--- src/rtl/time_set_ctrl_pkg.sv ---
// Shared definitions for the time/date setting controller: field indices,
// FSM state encoding, per-field range limits and calendar helpers.
package time_set_ctrl_pkg;

  // Field index as exported on field_sel
  localparam logic [2:0] FLD_YEAR  = 3'd0;
  localparam logic [2:0] FLD_MONTH = 3'd1;
  localparam logic [2:0] FLD_DAY   = 3'd2;
  localparam logic [2:0] FLD_HOUR  = 3'd3;
  localparam logic [2:0] FLD_MIN   = 3'd4;
  localparam logic [2:0] FLD_SEC   = 3'd5;

  // Field limits (year maximum is a module parameter, this is its default)
  localparam int         DEF_YEAR_MAX = 99;
  localparam logic [7:0] YEAR_MIN     = 8'd0;
  localparam logic [7:0] MONTH_MIN    = 8'd1;
  localparam logic [7:0] MONTH_MAX    = 8'd12;
  localparam logic [7:0] DAY_MIN      = 8'd1;
  localparam logic [7:0] HOUR_MIN     = 8'd0;
  localparam logic [7:0] HOUR_MAX     = 8'd23;
  localparam logic [7:0] MS_MIN       = 8'd0;
  localparam logic [7:0] MS_MAX       = 8'd59;

  // Edit-mode controller states
  typedef enum logic [1:0] {
    ST_IDLE   = 2'd0,
    ST_LOAD   = 2'd1,
    ST_EDIT   = 2'd2,
    ST_COMMIT = 2'd3
  } state_t;

  // Switch bit positions on sw_in
  localparam int SW_MODE = 0;
  localparam int SW_NEXT = 1;
  localparam int SW_UP   = 2;
  localparam int SW_DOWN = 3;

  // Years 20yy with yy%4==0 are leap years within the 2000..2099 window
  function automatic logic is_leap(input logic [7:0] year);
    return (year[1:0] == 2'b00);
  endfunction

  // Days in a month; out-of-range months fall back to 31
  function automatic logic [7:0] days_in_month(input logic [7:0] month, input logic leap);
    logic [7:0] d;
    case (month)
      8'd2:                    d = leap ? 8'd29 : 8'd28;
      8'd4, 8'd6, 8'd9, 8'd11: d = 8'd30;
      default:                 d = 8'd31;
    endcase
    return d;
  endfunction

endpackage

--- src/rtl/time_set_ctrl_sw_debounce.sv ---
// Single-switch debouncer: a level is accepted after DB_CYCLES consecutive
// samples that differ from the current accepted level, and a rising edge of
// the accepted level yields a one-cycle press pulse.
module sw_debounce #(
  parameter int DB_CYCLES = 500000
) (
  input  logic clk,
  input  logic rst,
  input  logic raw,
  output logic level,
  output logic press
);

  localparam int             CW       = (DB_CYCLES > 1) ? $clog2(DB_CYCLES) : 1;
  localparam logic [CW-1:0]  CNT_LAST = CW'(DB_CYCLES - 1);

  logic          r_sync;
  logic          r_level;
  logic          r_level_d;
  logic          r_press;
  logic [CW-1:0] r_cnt;

  // Sample the raw switch, count stable differing samples, flip the level, edge-detect
  always_ff @(posedge clk) begin
    if (!rst) begin
      r_sync    <= 1'b0;
      r_level   <= 1'b0;
      r_level_d <= 1'b0;
      r_press   <= 1'b0;
      r_cnt     <= '0;
    end else begin
      r_sync    <= raw;
      r_level_d <= r_level;
      r_press   <= r_level & ~r_level_d;
      if (r_sync == r_level) begin
        r_cnt <= '0;
      end else if (r_cnt == CNT_LAST) begin
        r_level <= r_sync;
        r_cnt   <= '0;
      end else begin
        r_cnt <= r_cnt + 1'b1;
      end
    end
  end

  assign level = r_level;
  assign press = r_press;

endmodule

--- src/rtl/time_set_ctrl.sv ---
// Time/date setting controller: debounced MODE/NEXT/UP/DOWN keys drive an
// IDLE/LOAD/EDIT/COMMIT editor over year..second with per-field wrap and a
// month-length clamp on the day. Commits as a one-cycle set_time strobe.
// Key pulses are single-cycle strobes from the debouncers; the FSM acts on a
// pulse in the cycle it is high and never needs to hold off a source.
module time_set_ctrl
  import time_set_ctrl_pkg::*;
#(
  parameter int DB_CYCLES   = 500000,
  parameter int TIMEOUT_SEC = 30,
  parameter int YEAR_MAX    = DEF_YEAR_MAX
) (
  input  logic        clk,
  input  logic        rst,
  input  logic        en_1hz,
  input  logic [3:0]  sw_in,
  input  logic [7:0]  year,
  input  logic [7:0]  month,
  input  logic [7:0]  day,
  input  logic [7:0]  hour,
  input  logic [7:0]  minute,
  input  logic [7:0]  second,
  output logic        set_time,
  output logic [47:0] bin_time,
  output logic        edit_mode,
  output logic [2:0]  field_sel,
  output logic        blink,
  output logic [1:0]  o_dbg_state,
  output logic [3:0]  o_dbg_sw_level
);

  localparam int             TW       = (TIMEOUT_SEC > 1) ? $clog2(TIMEOUT_SEC + 1) : 1;
  localparam logic [TW-1:0]  TO_LAST  = TW'(TIMEOUT_SEC - 1);
  localparam logic [7:0]     YEAR_TOP = 8'(YEAR_MAX);

  logic [3:0] w_level;
  logic [3:0] w_press;

  // One debouncer per switch
  for (genvar gi = 0; gi < 4; gi++) begin : g_db
    sw_debounce #(.DB_CYCLES(DB_CYCLES)) u_db (
      .clk   (clk),
      .rst   (rst),
      .raw   (sw_in[gi]),
      .level (w_level[gi]),
      .press (w_press[gi])
    );
  end

  // Priority decode: MODE > NEXT > UP > DOWN; UP with DOWN cancels both
  logic w_p_mode, w_p_next, w_p_up, w_p_down, w_p_edit;
  always_comb begin
    w_p_mode = w_press[SW_MODE];
    w_p_next = w_press[SW_NEXT] & ~w_press[SW_MODE];
    w_p_up   = w_press[SW_UP]   & ~w_press[SW_DOWN] & ~w_press[SW_MODE] & ~w_press[SW_NEXT];
    w_p_down = w_press[SW_DOWN] & ~w_press[SW_UP]   & ~w_press[SW_MODE] & ~w_press[SW_NEXT];
    w_p_edit = w_p_next | w_p_up | w_p_down;
  end

  state_t        r_state;
  logic [7:0]    r_yr, r_mo, r_dy, r_hr, r_mi, r_se;
  logic [TW-1:0] r_tcnt;

  logic [7:0] w_cur, w_lo, w_hi, w_res, w_dim;
  logic [7:0] w_nyr, w_nmo, w_ndy, w_nhr, w_nmi, w_nse;

  // Next value of the edit registers for an UP/DOWN on the selected field, day clamped
  always_comb begin
    w_nyr = r_yr;
    w_nmo = r_mo;
    w_ndy = r_dy;
    w_nhr = r_hr;
    w_nmi = r_mi;
    w_nse = r_se;
    w_cur = 8'd0;
    w_lo  = 8'd0;
    w_hi  = 8'd0;
    case (field_sel)
      FLD_YEAR:  begin w_cur = r_yr; w_lo = YEAR_MIN;  w_hi = YEAR_TOP;  end
      FLD_MONTH: begin w_cur = r_mo; w_lo = MONTH_MIN; w_hi = MONTH_MAX; end
      FLD_DAY:   begin w_cur = r_dy; w_lo = DAY_MIN;   w_hi = days_in_month(r_mo, is_leap(r_yr)); end
      FLD_HOUR:  begin w_cur = r_hr; w_lo = HOUR_MIN;  w_hi = HOUR_MAX;  end
      FLD_MIN:   begin w_cur = r_mi; w_lo = MS_MIN;    w_hi = MS_MAX;    end
      default:   begin w_cur = r_se; w_lo = MS_MIN;    w_hi = MS_MAX;    end
    endcase
    // Compare with >= / <= so out-of-range loaded values still wrap into range
    if (w_p_up) begin
      w_res = (w_cur >= w_hi) ? w_lo : w_cur + 8'd1;
    end else begin
      w_res = (w_cur <= w_lo) ? w_hi : w_cur - 8'd1;
    end
    case (field_sel)
      FLD_YEAR:  w_nyr = w_res;
      FLD_MONTH: w_nmo = w_res;
      FLD_DAY:   w_ndy = w_res;
      FLD_HOUR:  w_nhr = w_res;
      FLD_MIN:   w_nmi = w_res;
      default:   w_nse = w_res;
    endcase
    w_dim = days_in_month(w_nmo, is_leap(w_nyr));
    if ((field_sel == FLD_YEAR || field_sel == FLD_MONTH) && (w_ndy > w_dim)) begin
      w_ndy = w_dim;
    end
  end

  // Edit-mode FSM with registered outputs, edit registers, timeout and blink
  always_ff @(posedge clk) begin
    if (!rst) begin
      r_state   <= ST_IDLE;
      set_time  <= 1'b0;
      edit_mode <= 1'b0;
      field_sel <= FLD_YEAR;
      blink     <= 1'b0;
      r_tcnt    <= '0;
      r_yr      <= 8'd0;
      r_mo      <= 8'd0;
      r_dy      <= 8'd0;
      r_hr      <= 8'd0;
      r_mi      <= 8'd0;
      r_se      <= 8'd0;
    end else begin
      set_time <= 1'b0;
      case (r_state)
        ST_IDLE: begin
          if (w_p_mode) begin
            r_state   <= ST_LOAD;
            edit_mode <= 1'b1;
          end
        end
        ST_LOAD: begin
          r_yr      <= year;
          r_mo      <= month;
          r_dy      <= day;
          r_hr      <= hour;
          r_mi      <= minute;
          r_se      <= second;
          field_sel <= FLD_YEAR;
          blink     <= 1'b1;
          r_tcnt    <= '0;
          r_state   <= ST_EDIT;
        end
        ST_EDIT: begin
          if (w_p_mode) begin
            r_state   <= ST_COMMIT;
            set_time  <= 1'b1;
            edit_mode <= 1'b0;
            blink     <= 1'b0;
          end else if (w_p_edit) begin
            r_tcnt <= '0;
            blink  <= 1'b1;
            if (w_p_next) begin
              field_sel <= (field_sel == FLD_SEC) ? FLD_YEAR : field_sel + 3'd1;
            end else begin
              r_yr <= w_nyr;
              r_mo <= w_nmo;
              r_dy <= w_ndy;
              r_hr <= w_nhr;
              r_mi <= w_nmi;
              r_se <= w_nse;
            end
          end else if (en_1hz) begin
            if (r_tcnt >= TO_LAST) begin
              r_state   <= ST_IDLE;
              edit_mode <= 1'b0;
              blink     <= 1'b0;
              r_tcnt    <= '0;
            end else begin
              r_tcnt <= r_tcnt + 1'b1;
              blink  <= ~blink;
            end
          end
        end
        default: begin
          r_state <= ST_IDLE;
        end
      endcase
    end
  end

  assign bin_time       = {r_yr, r_mo, r_dy, r_hr, r_mi, r_se};
  assign o_dbg_state    = r_state;
  assign o_dbg_sw_level = w_level;

endmodule
--- config.mk ---
export PLATFORM = ihp-sg13g2
export DESIGN_NAME = time_set_ctrl
export DESIGN_NICKNAME = d
export VERILOG_FILES = /design/src/rtl/time_set_ctrl_pkg.sv /design/src/rtl/time_set_ctrl_sw_debounce.sv /design/src/rtl/time_set_ctrl.sv
export SDC_FILE = /design/constraint.sdc
export NUM_CORES = 1
export LEC_CHECK = 0
export BUFFER_PORTS_ARGS = -buffer_cell sg13g2_buf_2
export CORE_ASPECT_RATIO = 2
export CORE_UTILIZATION = 30
export CTS_CLUSTER_SIZE = 8
export DETAILED_ROUTE_END_ITERATION = 7
export PLACE_DENSITY = 0.55
export SLEW_MARGIN = 20
export SYNTH_ARGS = -nofsm -noshare
export SYNTH_HDL_FRONTEND = slang
export SYNTH_SLANG_ARGS = --single-unit
--- constraint.sdc ---
create_clock -name clk -period 4.3 [get_ports clk]
set_input_delay 0.215 -clock clk [delete_from_list [all_inputs] [get_ports clk]]
set_output_delay 0.215 -clock clk [all_outputs]
set_load 0.1 [all_outputs]
# [Word-level counts from Yosys, hierarchy flattened]
# Cells that the tools add are included.
[classes] n_addsub=8 order_cmp=4 eq_ne=39 n_mux=69 bitwise=27 reduce_logical=31
[op_table] cell="$mux 8" n=28
[op_table] cell="$pmux 8 s2" n=6
[op_table] cell="$add 19x1->19 const B" n=4
[op_table] cell="$eq 19x19->1 const B" n=4
[op_table] cell="$pmux 8 s5" n=1
[op_table] cell="$eq 8x3->1 const B" n=4
[op_table] cell="$eq 8x4->1 const B" n=4
[op_table] cell="$pmux 7 s4" n=1
[op_table] cell="$reduce_and 5->1" n=5
[op_table] cell="$mux 5" n=4
[op_table] cell="$eq 8x2->1 const B" n=2
[op_table] cell="$ne 2x2->1 const B" n=8
[op_table] cell="$not 1->1" n=14
[op_table] cell="$mux 1" n=13
[op_table] cell="$mux 3" n=4
[op_table] cell="$reduce_and 2->1" n=6
[op_table] cell="$reduce_and 4->1" n=3
[op_table] cell="$reduce_or 3->1" n=4
[op_table] cell="$and 1x1->1" n=11
[op_table] cell="$mux 2" n=5
[op_table] cell="$pmux 5 s2" n=1
[op_table] cell="$ne 3x2->1 const B" n=3
[op_table] cell="$add 8x1->8 const B" n=1
[op_table] cell="$ge 8x8->1" n=1
[op_table] cell="29 further kinds" n=41
[totals] register_bits=153 out_inout_bits=60

# [Longest topological paths before layout]
# Gate-level depths: netlist of the first run.
[depth] depth_word=18 mapped_depth=16 ltp_nobuf=12

# [By module]
# Synthesis of the first run repeated with hierarchy kept, for this count alone.
[unflattened] hier_cells=1125 area_unflattened_um2=16925.9
[modules_own_cells] module="time_set_ctrl" n_inst=1 cells_each=665 area_per_inst_um2=8695.8 seq_area_each_um2=2988.3
[modules_own_cells] module="sw_debounce" n_inst=4 cells_each=115 area_per_inst_um2=2057.5 seq_area_each_um2=1126.7

# [Least setup slack after synthesis of the first run]
# No wires, ideal clock.
[synth_path] path_kind="register -> register" startpoint="register field_sel[0]" endpoint="register r_dy[0]" setup_time_ns=0.117 arrival_ns=2.566 required_ns=4.183 path_slack_ns=1.617 stages_incl_launch_ff=16 period_less_slack_ns=2.683 cell_sequence="dfrbpq_1 -> buf_16 -> mux2_1 -> a22oi_1 -> nand4_1 -> buf_2 -> nor4_2 -> nand2_2 -> o21ai_1 -> a21oi_1 -> a221oi_1 -> and4_1 -> buf_8 -> nand3b_1 -> a221oi_1 -> a21o_1"
[synth_via] elab_chain_len=17 elab_cells_between_ends=36 classes_between="add/sub (2); order compare (3); eq/ne (9); mux (16); reduce/logical (6)"
[synth_rtl] element="from (decl)" line="time_set_ctrl.sv:26" rtl="output logic [2:0] field_sel,"
[synth_rtl] element="from (signal assigned)" line="time_set_ctrl.sv:152" rtl="field_sel <= (field_sel == FLD_SEC) ? FLD_YEAR : field_sel + 3'd1;"
[synth_rtl] element="parallel branches: the longest is 12 deep, another holds $sub 8x1->8"
[synth_rtl] element="$mux 8 *" line="time_set_ctrl.sv:101" rtl="if ((field_sel == FLD_YEAR || field_sel == FLD_MONTH) && (w_ndy > w_dim)) begin"
[synth_rtl] element="$mux 8 *" line="time_set_ctrl.sv:151" rtl="if (w_p_next) begin"
[synth_rtl] element="$mux 8 *" line="time_set_ctrl.sv:148" rtl="end else if (w_p_edit) begin"
[synth_rtl] element="$mux 8 *" line="time_set_ctrl.sv:143" rtl="if (w_p_mode) begin"
[synth_rtl] element="$pmux 8 s2 *" line="time_set_ctrl.sv:123" rtl="case (r_state)"
[synth_rtl] element="to (signal assigned)" line="time_set_ctrl.sv:133" rtl="r_dy <= day;"
[synth_rtl] element="to (signal assigned)" line="time_set_ctrl.sv:156" rtl="r_dy <= w_ndy;"
[synth_rtl] element="to (decl)" line="time_set_ctrl.sv:61" rtl="logic [7:0] r_yr, r_mo, r_dy, r_hr, r_mi, r_se;"
# Every way passes the cells marked *. The select of a mux whose other input is x is not followed.
# A chain may end at the register's enable or synchronous reset.

# [Worst setup path after layout of the first run]
[layout_path] startpoint="register field_sel[1]" endpoint="register r_dy[0]"
# Same word-level chain as after synthesis.

==> summary.txt, run 1 <==
Timing
  • FMAX: 298.9 MHz
  • Final min period: 3.346 ns
  • Slew @ Worst Pin: 0.5883 ns
  • Endpoints failing setup: 0
  • Final Hold Viols: 0
  • Pins Over Slew Limit: 0
  • Clock Skews: 0.005285 ns
  • Max-fanout violation count: 1
  • Slew margin rel.: 76.54%
  • Unrepaired setup endpoints after global routing: false
  • Setup TNS: 0 ns
  • Period utilisation layout: 77.81%

Routing
  • WL Metal3: 14700 um
  • Total number of vias: 8299
  • WL Metal4: 5093 um
  • Drc violations: 0
  • Post-route ant nets: 0
  • Total Wirelength: 42490 um
  • Number of DRC markers in iteration 0: 709
  • Vias/cell: 5.992
  • DR WL/cell: 30.68 um
  • DRT Pass-1 Iters: 5
  • Metal2 wire length: 22690 um

Final layout
  • Storage element area: 7495 um2
  • Multi-input gate area: 7960 um2
  • N_diodes: 0
  • Nets: 1435
  • P&R area growth vs syn: 24.35%
  • Fraction of layout cells with a size suffix above 1: 12.49%
  • Fill cells: 3495

Synthesis
  • Largest family of logic cells by synthesized area: simple AND/OR/NAND/NOR gates
  • Count of unique library cells instantiated by Yosys: 38
  • Syn avg cell area: 15.23 um2
  • XOR/XNOR Fraction of Synth Area: 7.655%
  • Synth Cell Area: 16500 um2
  • Simple-Gate Fraction of Synth Area: 26.00%
  • Post-synthesis mux area share: 2.310%
  • Post-synthesis compound-gate area fraction: 12.28%
  • Seq/Total Area, Yosys: 45.44%
  • Synth Warn #: 1
  • Number of synthesized register bits: 153
  • Cell count after synthesis: 1083

Hold path
  • Hold depth: 2
  • WHS Endpoint: g_db[3].u_db.r_sync
  • HP Start: sw_in[3]
  • Class of the tightest hold or removal check: in -> reg

Place
  • Routability congestion estimate: 0.5890
  • Detailed Place HPWL: 35140 um
  • Port-buffer cells: 114

CTS
  • Hold_buf cts: 0
  • Clock slew at reported path FFs: 0.02 ns
  • Clock sinks: 153
  • CTS H-tree depth: 5
  • Post-cts repair resize count: 0
  • CTS root buffer: buf_16
  • Worst-skew pair later-pin latency: 0.29 ns
  • Post-CTS Setup Bufs: 0
  • Max clock buf depth: 3
  • CTS tree: done
  • Num CTS Buffers: 49

Floorplan
  • Site row count: 87
  • Tapcells: 0
  • # IOs: 115
  • Die area: 73620 um2
  • Initial Util: 30.38%
  • Die Wd: 200.8 um
  • Core Region: 54300 um2
  • Chip height: 366.6 um

Worst setup path
  • Critical Path RT: 4.47 ns
  • Crit path max fanout: 8
  • Register-to-Register Path Depth: 15
  • Type of origin of the critical path: flop
  • Reg2reg end: r_dy[0]
  • CP Class: reg -> reg
  • Worst setup EP type: flop
  • Reg2reg start: field_sel[1]
  • Critical path arrival: 3.52 ns
  • Setup slack, reg-to-reg: 0.95 ns

Global routing
  • Vias in the first global route: 8111
  • GRT Total Usage: 7.795%
  • Initial antenna violation count: 0
  • Largest net degree at the start of global routing: 17
  • Grt ovf: 0
  • First-pass GRT wire length: 61880 um

Power and ir drop
  • Power per cell area: 207.4 nW/um2
  • Total power: 4.254 mW
  • Leakage Power: 2210 nW
  • Peak VDD IR: 0.003216 V

Flow run
  • Maxcap violations: 0

Run status
  • Status: finished with violations
  • Failing checks: max-fanout violations
## sequential cells by signal (all words and copies together), names as in the netlist
register / flops
edit_mode: 1
o_dbg_state: 2
field_sel: 3
g_db.u_db.r_cnt: 76
g_db.u_db.r_level_d: 4
g_db.u_db.level: 4
r_hr: 8
r_dy: 8
r_se: 8
r_yr: 8
blink: 1
g_db.u_db.r_sync: 4
r_mi: 8
g_db.u_db.press: 4
set_time: 1
r_tcnt: 5
r_mo: 8
## critical path, stage by stage (launching register included)
cell	delay, ns
dfrbpq_1	0.26
buf_1	0.18
nor2_1	0.19
buf_1	0.21
mux2_1	0.21
nor3_1	0.35
buf_1	0.27
xnor2_1	0.16
nand2b_1	0.17
nor3_1	0.24
nor3_1	0.15
o21ai_1	0.18
and4_1	0.28
nand3b_1	0.12
a221oi_1	0.17
a21o_1	0.09
## cell families (layout without fill, tap and decap cells)
logic type | count (synthesis) | after routing
buffers and inverters | 120 | 270
multiplexers | 21 | 21
AND/OR/NAND/NOR | 497 | 497
other | 1 | 153
XOR/XNOR | 87 | 87
flip-flops | 153 | 153
AO/OA/AOI/OAI | 204 | 204
## through the flow
step | util [%] | hold WS (ns) | setup slack (ns) | instances | instance area [um2]
2_1_floorplan | - | 0.2144 | 1.617 | 1235 | 17600
3_3_place_gp | 33.61 | 0.2182 | 1.071 | 1329 | 18250
3_5_place_dp | 33.61 | 0.2176 | 1.049 | 1329 | 18250
4_1_cts | 37.78 | 0.03536 | 1.054 | 1385 | 20510
5_1_grt | 37.78 | 0.03149 | 0.6872 | 1385 | 20510
6_report | 37.78 | 0.07767 | 0.9544 | 1385 | 20510
## how the worst max path moves through the flow
stage | from | endpoint | slack [ns]
6_report | field_sel[1] | r_dy[0] | 0.95
5_1_grt | field_sel[1] | r_dy[0] | 0.69
4_1_cts | field_sel[1] | r_dy[0] | 1.05
3_5_place_dp | field_sel[1] | r_dy[0] | 1.05
3_3_place_gp | field_sel[1] | r_dy[0] | 1.07
2_1_floorplan | field_sel[0] | r_dy[0] | 1.62
## cells in the mapped netlist
cell type  number  area (um2)
nor2_1        167        1212
dfrbpq_1      153        7495
o21ai_1       103       934.4
nand2_1        82       595.1
xnor2_1        62       899.9
buf_1          57       413.7
a21oi_1        55       499.0
and2_1         51       462.7
nand3_1        44       399.2
inv_1          40       217.7
nor3_1         31       281.2
xor2_1         25       362.9
mux2_1         21       381.0
nor2b_1        21       190.5
or2_1          21       190.5
a221oi_1       20       290.3
nand2b_1       19       172.4
a22oi_1        16       173.6
nor4_1         16       174.2
and4_1         10       145.2
a21o_1          9       114.3
buf_2           8       72.58
buf_4           8       116.1
nand4_1         8       87.09
nand3b_1        5       63.50
or3_1           5       63.50
or4_1           5       72.58
and3_1          4       50.80
buf_16          3       136.1
buf_8           3       70.76
nor4_2          3       65.32
nor2b_2         2       25.40
a21oi_2         1       14.52
inv_2           1       7.258
nand2_2         1       10.89
nor2_2          1       10.89
nor3_2          1       16.33
tiehi           1       7.258
## report_power, final
group / internal [mW] / switching (mW)
combinational: 0.0218 / 0.0408
sequential: 1.93 / 0.00198
clock: 1.65 / 0.599
total: 3.61 / 0.642
## per-layer routing
| layer | vias up | global-route usage, % | share of wire, % |
|---|---|---|---|
| Metal2 | 3683 | 20.70 | 53 |
| Metal1 | 4234 | - | - |
| Metal4 | 8 | 2.289 | 12 |
| Metal5 | - | 0 | 0.033 |
| Metal3 | 374 | 9.495 | 35 |
## placed cells by master (no fill, tap or decap), types with 2 or more instances in the layout
cell type and count:
a21o_1 9, a21oi_1 55, a221oi_1 20, a22oi_1 16
and2_1 51, and3_1 4, and4_1 10, buf_1 59
buf_16 49, buf_2 114, dfrbpq_1 153, inv_1 47
mux2_1 21, nand2_1 82, nand2b_1 19, nand3_1 44
nand3b_1 5, nand4_1 8, nor2_1 167, nor2b_1 21
nor2b_2 2, nor3_1 31, nor4_1 16, nor4_2 3
o21ai_1 103, or2_1 21, or3_1 5, or4_1 5
tiehi 153, xnor2_1 62, xor2_1 25
## area by class of cell
cell class / instances / area share (%)
clock buffers: 49 / 10.83
clock inverters: 7 / 0.1857
inverters: 41 / 1.097
multi-input cells: 809 / 38.80
flip-flops and latches: 153 / 36.54
tie cells: 153 / 5.413
repair buffers: 173 / 7.129
Power figures use the tool's default switching activity.
==> inputs of run 2 (changes only) <==
PLACE_DENSITY = 0.56   (was 0.55)
clock period = 2.7 ns   (was 4.3 ns; I/O delays follow)
==> run 2 against run 1 <==
Against the previous run:
- the flow still finishes with violations (max-fanout violations)
- utilization increased by 1.4 points
- first-iteration DRC count decreased by 17%
- highest routed layer unchanged
- die area is the same
- via count increased by 2.9%
- wire length grew 3.1%
- power grew 59%
- clock power grew 59%
- sequential power increased by 59%
- combinational power is 64% higher
- non-clock buffer count rose by 87
==> summary.txt, run 2 (same netlist as run 1, synthesis figures left out) <==
CTS
  • Max clock buf depth: 3 (unchanged)
  • Clock sinks: 153 (unchanged)
  • CTS tree: done
  • CTS root buffer: buf_16
  • Num CTS Buffers: 49 (unchanged)
  • Clock slew at reported path FFs: 0.02 ns (about the same)
  • Worst-skew pair later-pin latency: 0.30 ns (about the same)
  • CTS H-tree depth: 5 (unchanged)

Global routing
  • Initial antenna violation count: 0 (unchanged)
  • First-pass GRT wire length: 62760 um (+1.4%)
  • Vias in the first global route: 8104 (-0.086%)
  • GRT Total Usage: 7.987% (+0.19 points)
  • Grt ovf: 0 (unchanged)
  • Largest net degree at the start of global routing: 17 (unchanged)

Power and ir drop
  • Power per cell area: 317.9 nW/um2 (+53%)
  • Leakage Power: 2165 nW (-2.0%)
  • Peak VDD IR: 0.006193 V (+93%)

Timing
  • Period utilisation layout: 95.92% (+18 points)
  • Clock Skews: 0.01021 ns (+0.004924 ns)
  • Endpoints failing setup: 0 (unchanged)
  • Final Hold Viols: 0 (unchanged)
  • Slew margin rel.: 78.25% (+1.7 points)
  • Slew @ Worst Pin: 0.5454 ns (-0.04285 ns)
  • Max-fanout violation count: 1 (unchanged)
  • Pins Over Slew Limit: 0 (unchanged)
  • Final min period: 2.590 ns (-0.7559 ns)
  • FMAX: 386.1 MHz (+29%)
  • Unrepaired setup endpoints after global routing: true
  • Min Hold Slack: 0.06545 ns (-0.01222 ns)

Flow run
  • Maxcap violations: 0 (unchanged)

Hold path
  • Class of the tightest hold or removal check: in -> reg
  • HP Start: minute[7]
  • WHS Endpoint: r_mi[7]
  • Hold depth: 3 (+1)

Routing
  • Total Wirelength: 43800 um (+3.1%)
  • DR WL/cell: 29.76 um (-3.0%)
  • Number of DRC markers in iteration 0: 585 (-17%)
  • Total number of vias: 8542 (+2.9%)
  • Drc violations: 0 (unchanged)
  • Vias/cell: 5.803 (-3.2%)
  • Post-route ant nets: 0 (unchanged)
  • DRT Pass-1 Iters: 5 (unchanged)

Floorplan
  • Die Wd: 200.8 um (unchanged)
  • Chip height: 366.6 um (unchanged)
  • Core Region: 54300 um2 (unchanged)
  • Die area: 73620 um2 (unchanged)
  • Site row count: 87 (unchanged)
  • Initial Util: 30.38% (unchanged)
  • Tapcells: 0 (unchanged)
  • # IOs: 115 (unchanged)

Run status
  • Failing checks: max-fanout violations
  • Status: finished with violations

Worst setup path
  • Critical path arrival: 2.76 ns (-0.76 ns)
  • Reg2reg start: field_sel[1]
  • CP Class: reg -> reg
  • Setup slack, reg-to-reg: 0.11 ns (-0.84 ns)
  • Type of origin of the critical path: flop
  • Worst setup EP type: flop
  • Reg2reg end: r_dy[0]
  • Register-to-Register Path Depth: 15 (unchanged)
  • Critical Path RT: 2.87 ns (-1.60 ns)
  • Crit path max fanout: 8 (unchanged)

Final layout
  • Top reg by flops: g_db.u_db.r_cnt
  • Post-Layout Cell Count: 1472 (+6.3%)
  • Max FFs per register: 76 (unchanged)
  • Most frequent cells in the layout: nor2_1 (167), dfrbpq_1 (153), tiehi (153)
  • Fill cells: 3508 (+0.37%)
  • Most common cell after layout, fill and taps aside: nor2_1
  • N_diodes: 0 (unchanged)
  • Nets: 1522 (+6.1%)
  • P&R area growth vs syn: 28.97%
  • Storage element area: 7495 um2 (unchanged)
  • Fraction of layout cells with a size suffix above 1: 13.59% (+1.1 points)
  • Multi-input gate area: 7983 um2 (+0.30%)

Place
  • Post-Place Cells: 1402 (+5.5%)
  • Routability congestion estimate: 0.5206 (-12%)
  • Port-buffer cells: 114 (unchanged)
  • Detailed Place HPWL: 36310 um (+3.3%)
-- run 2: cell types whose count changed in the layout (fill, tap and decap cells not counted), moves of 2 or more --
| cell | change |
|---|---|
| buf_2 | +18 |
| buf_1 | +61 |
| nor3_2 | +2 |
| dlygate4sd3_1 | +4 |
| nor3_1 | -2 |
| buf_4 | +3 |
-- run 2: critical path, cell delays in order (launching register included) --
cell and delay (ns):
dfrbpq_1 0.17, buf_2 0.11, nor2b_1 0.13, buf_1 0.17
a22oi_1 0.19, nand3_1 0.20, nor4_2 0.25, nand2_2 0.11
buf_4 0.10, mux2_1 0.13, a21o_1 0.14, a21o_1 0.17
and4_2 0.24, nand3b_1 0.10, a221oi_1 0.17, a21o_1 0.10
-- run 2: cell type report --
class	instances	share of cell area, %
flip-flops and latches	153	35.23
repair buffers	260	10.34
clock buffers	49	10.45
inverters	41	1.057
tie cells	153	5.219
multi-input cells	809	37.52
clock inverters	7	0.1791
-- run 2: routing by layer --
metal	vias up	wire, um	GRT usage, %
Metal5	-	11	0
Metal4	4	4440	2.022
Metal3	331	15370	9.852
Metal2	3806	23980	21.38
Metal1	4401	-	-
-- run 2: how the worst max path moves through the flow --
stage                      start      end  slack (ns)  depth (start not counted)
finish              field_sel[1]  r_dy[0]        0.11                         15
global route        field_sel[2]  r_dy[0]       -0.02                         14
CTS                 field_sel[0]  r_dy[0]        0.05                         16
detailed placement  field_sel[0]  r_dy[3]      -0.005                         15
global placement    field_sel[0]  r_dy[3]       -0.02                         15
floorplan           field_sel[0]  r_dy[0]        0.02                         15
-- run 2: repair_timing --
action                                  4_1_cts  5_1_grt
setup buffers                                 0       10
endpoints found under the setup margin        2       16
pin swaps                                     0        9
endpoints found under the hold margin         4        0
gates resized for setup                       1        9
gates cloned                                  0        0
hold buffers                                  4        0
-- run 2: power by group --
part           internal (mW)  total (mW)  switching [mW]
logic                 0.0377       0.103          0.0648
clock network           2.63        3.58           0.941
registers               3.08        3.08         0.00313
-- run 2: per-stage QoR --
stage | area (um2) | TNS, ns | setup WS, ns | utilization (%) | power (mW)
final | 21280 | 0 | 0.1103 | 39.18 | 6.763
after global routing | 21280 | -0.01639 | -0.01639 | 39.18 | 6.934
after floorplan | 17600 | 0 | 0.01710 | - | 3.157
after global placement | 18820 | -0.02954 | -0.01691 | 34.67 | 3.203
after CTS | 21160 | 0 | 0.04587 | 38.96 | 6.814
after detailed placement | 18820 | -0.004575 | -0.004575 | 34.67 | 3.203
==> inputs of run 3 (changes only) <==
GPL_TIMING_DRIVEN = 0   (was default)
==> run 3 against run 2 <==
Against the previous run:
- the flow finishes with violations (max-fanout violations, negative setup slack)
- final area rose by 4.9%
- clock-buffer cell count did not move
- sequential power barely moved
- hold slack barely moved
- maximum frequency fell by 7.0%
- critical path type unchanged
- largest power group unchanged
==> summary.txt, run 3 (same netlist as run 1, synthesis figures left out) <==
Hold path
  • Class of the tightest hold or removal check: in -> reg
  • Hold depth: 3 (unchanged)
  • HP Start: hour[7]
  • WHS Endpoint: r_hr[7]

Global routing
  • Vias in the first global route: 8643 (+6.7%)
  • Initial antenna violation count: 0 (unchanged)
  • GRT Total Usage: 8.428% (+0.44 points)
  • Grt ovf: 0 (unchanged)
  • First-pass GRT wire length: 66590 um (+6.1%)
  • Largest net degree at the start of global routing: 17 (unchanged)

Routing
  • Drc violations: 0 (unchanged)
  • Number of DRC markers in iteration 0: 754 (+29%)
  • Total number of vias: 9045 (+5.9%)
  • Total Wirelength: 46610 um (+6.4%)
  • Vias/cell: 5.873 (+1.2%)
  • DR WL/cell: 30.26 um (+1.7%)
  • Post-route ant nets: 0 (unchanged)
  • DRT Pass-1 Iters: 5 (unchanged)

Worst setup path
  • Crit path buffers/inverters: 10 (+7)
  • CP max-delay cell: dfrbpq_2
  • Crit path max-delay family: buffers and inverters
  • Reg2reg end: r_dy[4]
  • Setup slack, reg-to-reg: -0.09 ns (-0.20 ns)
  • Reg2reg start: field_sel[0]
  • Type of origin of the critical path: flop
  • Register-to-Register Path Depth: 22 (+7)
  • Critical path depth: 22 (+7)
  • Worst setup EP type: flop
  • Critical Path, Cell by Cell: buf_16 -> buf_8 -> buf_16 -> buf_8 -> nand2b_1 -> o21ai_1 -> a221oi_1 -> buf_2 -> buf_8 -> o21ai_1 -> or3_1 -> a221oi_1 -> buf_2 -> o21ai_1 -> a221oi_1 -> buf_2 -> and4_1 -> buf_8 -> and2_1 -> a221oi_1 -> buf_2 -> o21ai_1
  • Slowest stage delay, CP: 0.20 ns (-0.05 ns)
  • CP Class: reg -> reg
  • Critical path arrival: 2.94 ns (+0.18 ns)
  • Critical Path RT: 2.86 ns (about the same)
  • Crit path max fanout: 8 (unchanged)

Place
  • Post-Place Cells: 1397 (-0.36%)
  • Routability congestion estimate: 0.5505 (+5.7%)
  • Detailed Place HPWL: 37640 um (+3.6%)
  • Port-buffer cells: 113 (-0.88%)
  • Post-placement cell area: 18980 um2 (+0.83%)

Power and ir drop
  • Total power: 6.783 mW (+0.30%)
  • Leakage Power: 2126 nW (-1.8%)
  • Int Pwr: 5.754 mW (about the same)
  • Power per cell area: 303.8 nW/um2 (-4.4%)
  • Combinational share of power: 1.7% (+0.2 points)
  • Power share of the clock group: 52.9% (about the same)
  • Switch share: 15.14% (+0.22 points)
  • Sequential share of power: 45.5% (about the same)
  • Peak VDD IR: 0.005447 V (-12%)
  • Net load switching power: 1.027 mW (+1.8%)

Final layout
  • N_diodes: 0 (unchanged)
  • Multi-input gate area: 8050 um2 (+0.84%)
  • Most frequent cells in the layout: nor2_1 (166), buf_1 (160), tiehi (153)
  • Fill cells: 3420 (-2.5%)
  • Post-Layout Cell Count: 1540 (+4.6%)
  • Storage element area: 7499 um2 (about the same)
  • Nets: 1590 (+4.5%)
  • Fin area: 22330 um2 (+4.9%)
  • P&R area growth vs syn: 35.34%
  • Max FFs per register: 76 (unchanged)
  • Most common cell after layout, fill and taps aside: nor2_1
  • Fraction of layout cells with a size suffix above 1: 15.71% (+2.1 points)
  • Top reg by flops: g_db.u_db.r_cnt

Timing
  • Final Hold Viols: 0 (unchanged)
  • Endpoints failing setup: 3 (+3)
  • Slew @ Worst Pin: 0.4861 ns (-0.05929 ns)
  • Min Hold Slack: 0.06533 ns (-0.0001221 ns)
  • Slew margin rel.: 80.61% (+2.4 points)
  • Final min period: 2.785 ns (+0.1958 ns)
  • Clock Skews: 0.008160 ns (-0.002049 ns)
  • Unrepaired setup endpoints after global routing: true
  • Worst setup margin: -0.08550 ns (-0.1958 ns)
  • Pins Over Slew Limit: 0 (unchanged)
  • FMAX: 359.0 MHz (-7.0%)
  • Max-fanout violation count: 1 (unchanged)
  • Period utilisation layout: 103.2% (+7.3 points)

Floorplan
  • Initial Util: 30.38% (unchanged)
  • Site row count: 87 (unchanged)
  • Die Wd: 200.8 um (unchanged)
  • Chip height: 366.6 um (unchanged)
  • Core Region: 54300 um2 (unchanged)
  • # IOs: 115 (unchanged)
  • Tapcells: 0 (unchanged)
  • Die area: 73620 um2 (unchanged)

CTS
  • CTS H-tree depth: 5 (unchanged)
  • Clock slew at reported path FFs: 0.02 ns (about the same)
  • Clock sinks: 153 (unchanged)
  • Worst-skew pair later-pin latency: 0.29 ns (about the same)
  • CTS root buffer: buf_16
  • Max clock buf depth: 3 (unchanged)
  • Num CTS Buffers: 49 (unchanged)
  • CTS tree: done

Flow run
  • Maxcap violations: 0 (unchanged)

Run status
  • Status: finished with violations
  • Failing checks: max-fanout violations, negative setup slack
run 3: changes by cell type in the layout (fill, tap and decap cells not counted), moves of 6 or more:
cell and delta:
buf_4 +7, buf_16 +6, buf_1 +40, buf_8 +12
run 3: how the worst max path moves through the flow:
stage               slack [ns]      end         start
floorplan                 0.02  r_dy[0]  field_sel[0]
global placement         -0.40  r_dy[3]  field_sel[1]
detailed placement       -1.06  r_dy[3]  field_sel[0]
CTS                     0.0005  r_dy[4]  field_sel[1]
global route             -0.26  r_dy[4]  field_sel[1]
finish                   -0.09  r_dy[4]  field_sel[0]
run 3: per-stage QoR:
stage / util [%] / setup TNS [ns] / setup WS, ns
CTS: 40.51 / 0 / 0.0004592
detailed placement: 34.95 / -16.58 / -1.063
floorplan: - / 0 / 0.01710
global placement: 34.30 / -1.062 / -0.4047
global route: 41.12 / -0.9939 / -0.2552
finish: 41.12 / -0.1950 / -0.08550
run 3: layer usage:
layer	vias up	wire, um	part of all wire, %	global-route usage (%)
Metal1	4544	-	-	-
Metal5	-	23	0.049	0
Metal4	12	6613	14	3.022
Metal3	497	16530	35	10.55
Metal2	3992	23440	50	21.48
run 3: timing repair:
action / 4_1_cts / 5_1_grt
hold buffers: 4 / 0
hold endpoints to repair: 4 / 0
setup endpoints to repair: 46 / 23
gates resized for setup: 45 / 18
pin swaps: 37 / 31
setup buffers: 58 / 32
run 3: cell type report:
| type | instances | share of cell area [%] |
|---|---|---|
| tie cells | 153 | 4.974 |
| flip-flops and latches | 153 | 33.59 |
| multi-input cells | 809 | 36.06 |
| plain buffers | 77 | 3.706 |
| clock inverters | 7 | 0.1707 |
| clock buffers | 49 | 9.955 |
| inverters | 41 | 1.032 |
| repair buffers | 251 | 10.52 |
run 3: power by group through the flow:
stage	logic, mW	registers [mW]	clock network (mW)
6_report	0.113	3.08	3.59
5_1_grt	0.128	3.08	3.74
4_1_cts	0.111	3.08	3.63
3_5_place_dp	0.107	3.11	0
3_3_place_gp	0.102	3.11	0
2_1_floorplan	0.0524	3.10	0
run 3: worst register-to-register path: cells and delay by family, from the launching register on:
| kind | cells | stage delay (ns) |
|---|---|---|
| AOI/OAI and AO/OA | 8 | 0.89 |
| DFF | 1 | 0.20 |
| and+or+nand+nor | 4 | 0.49 |
| buffers and inverters | 10 | 1.06 |
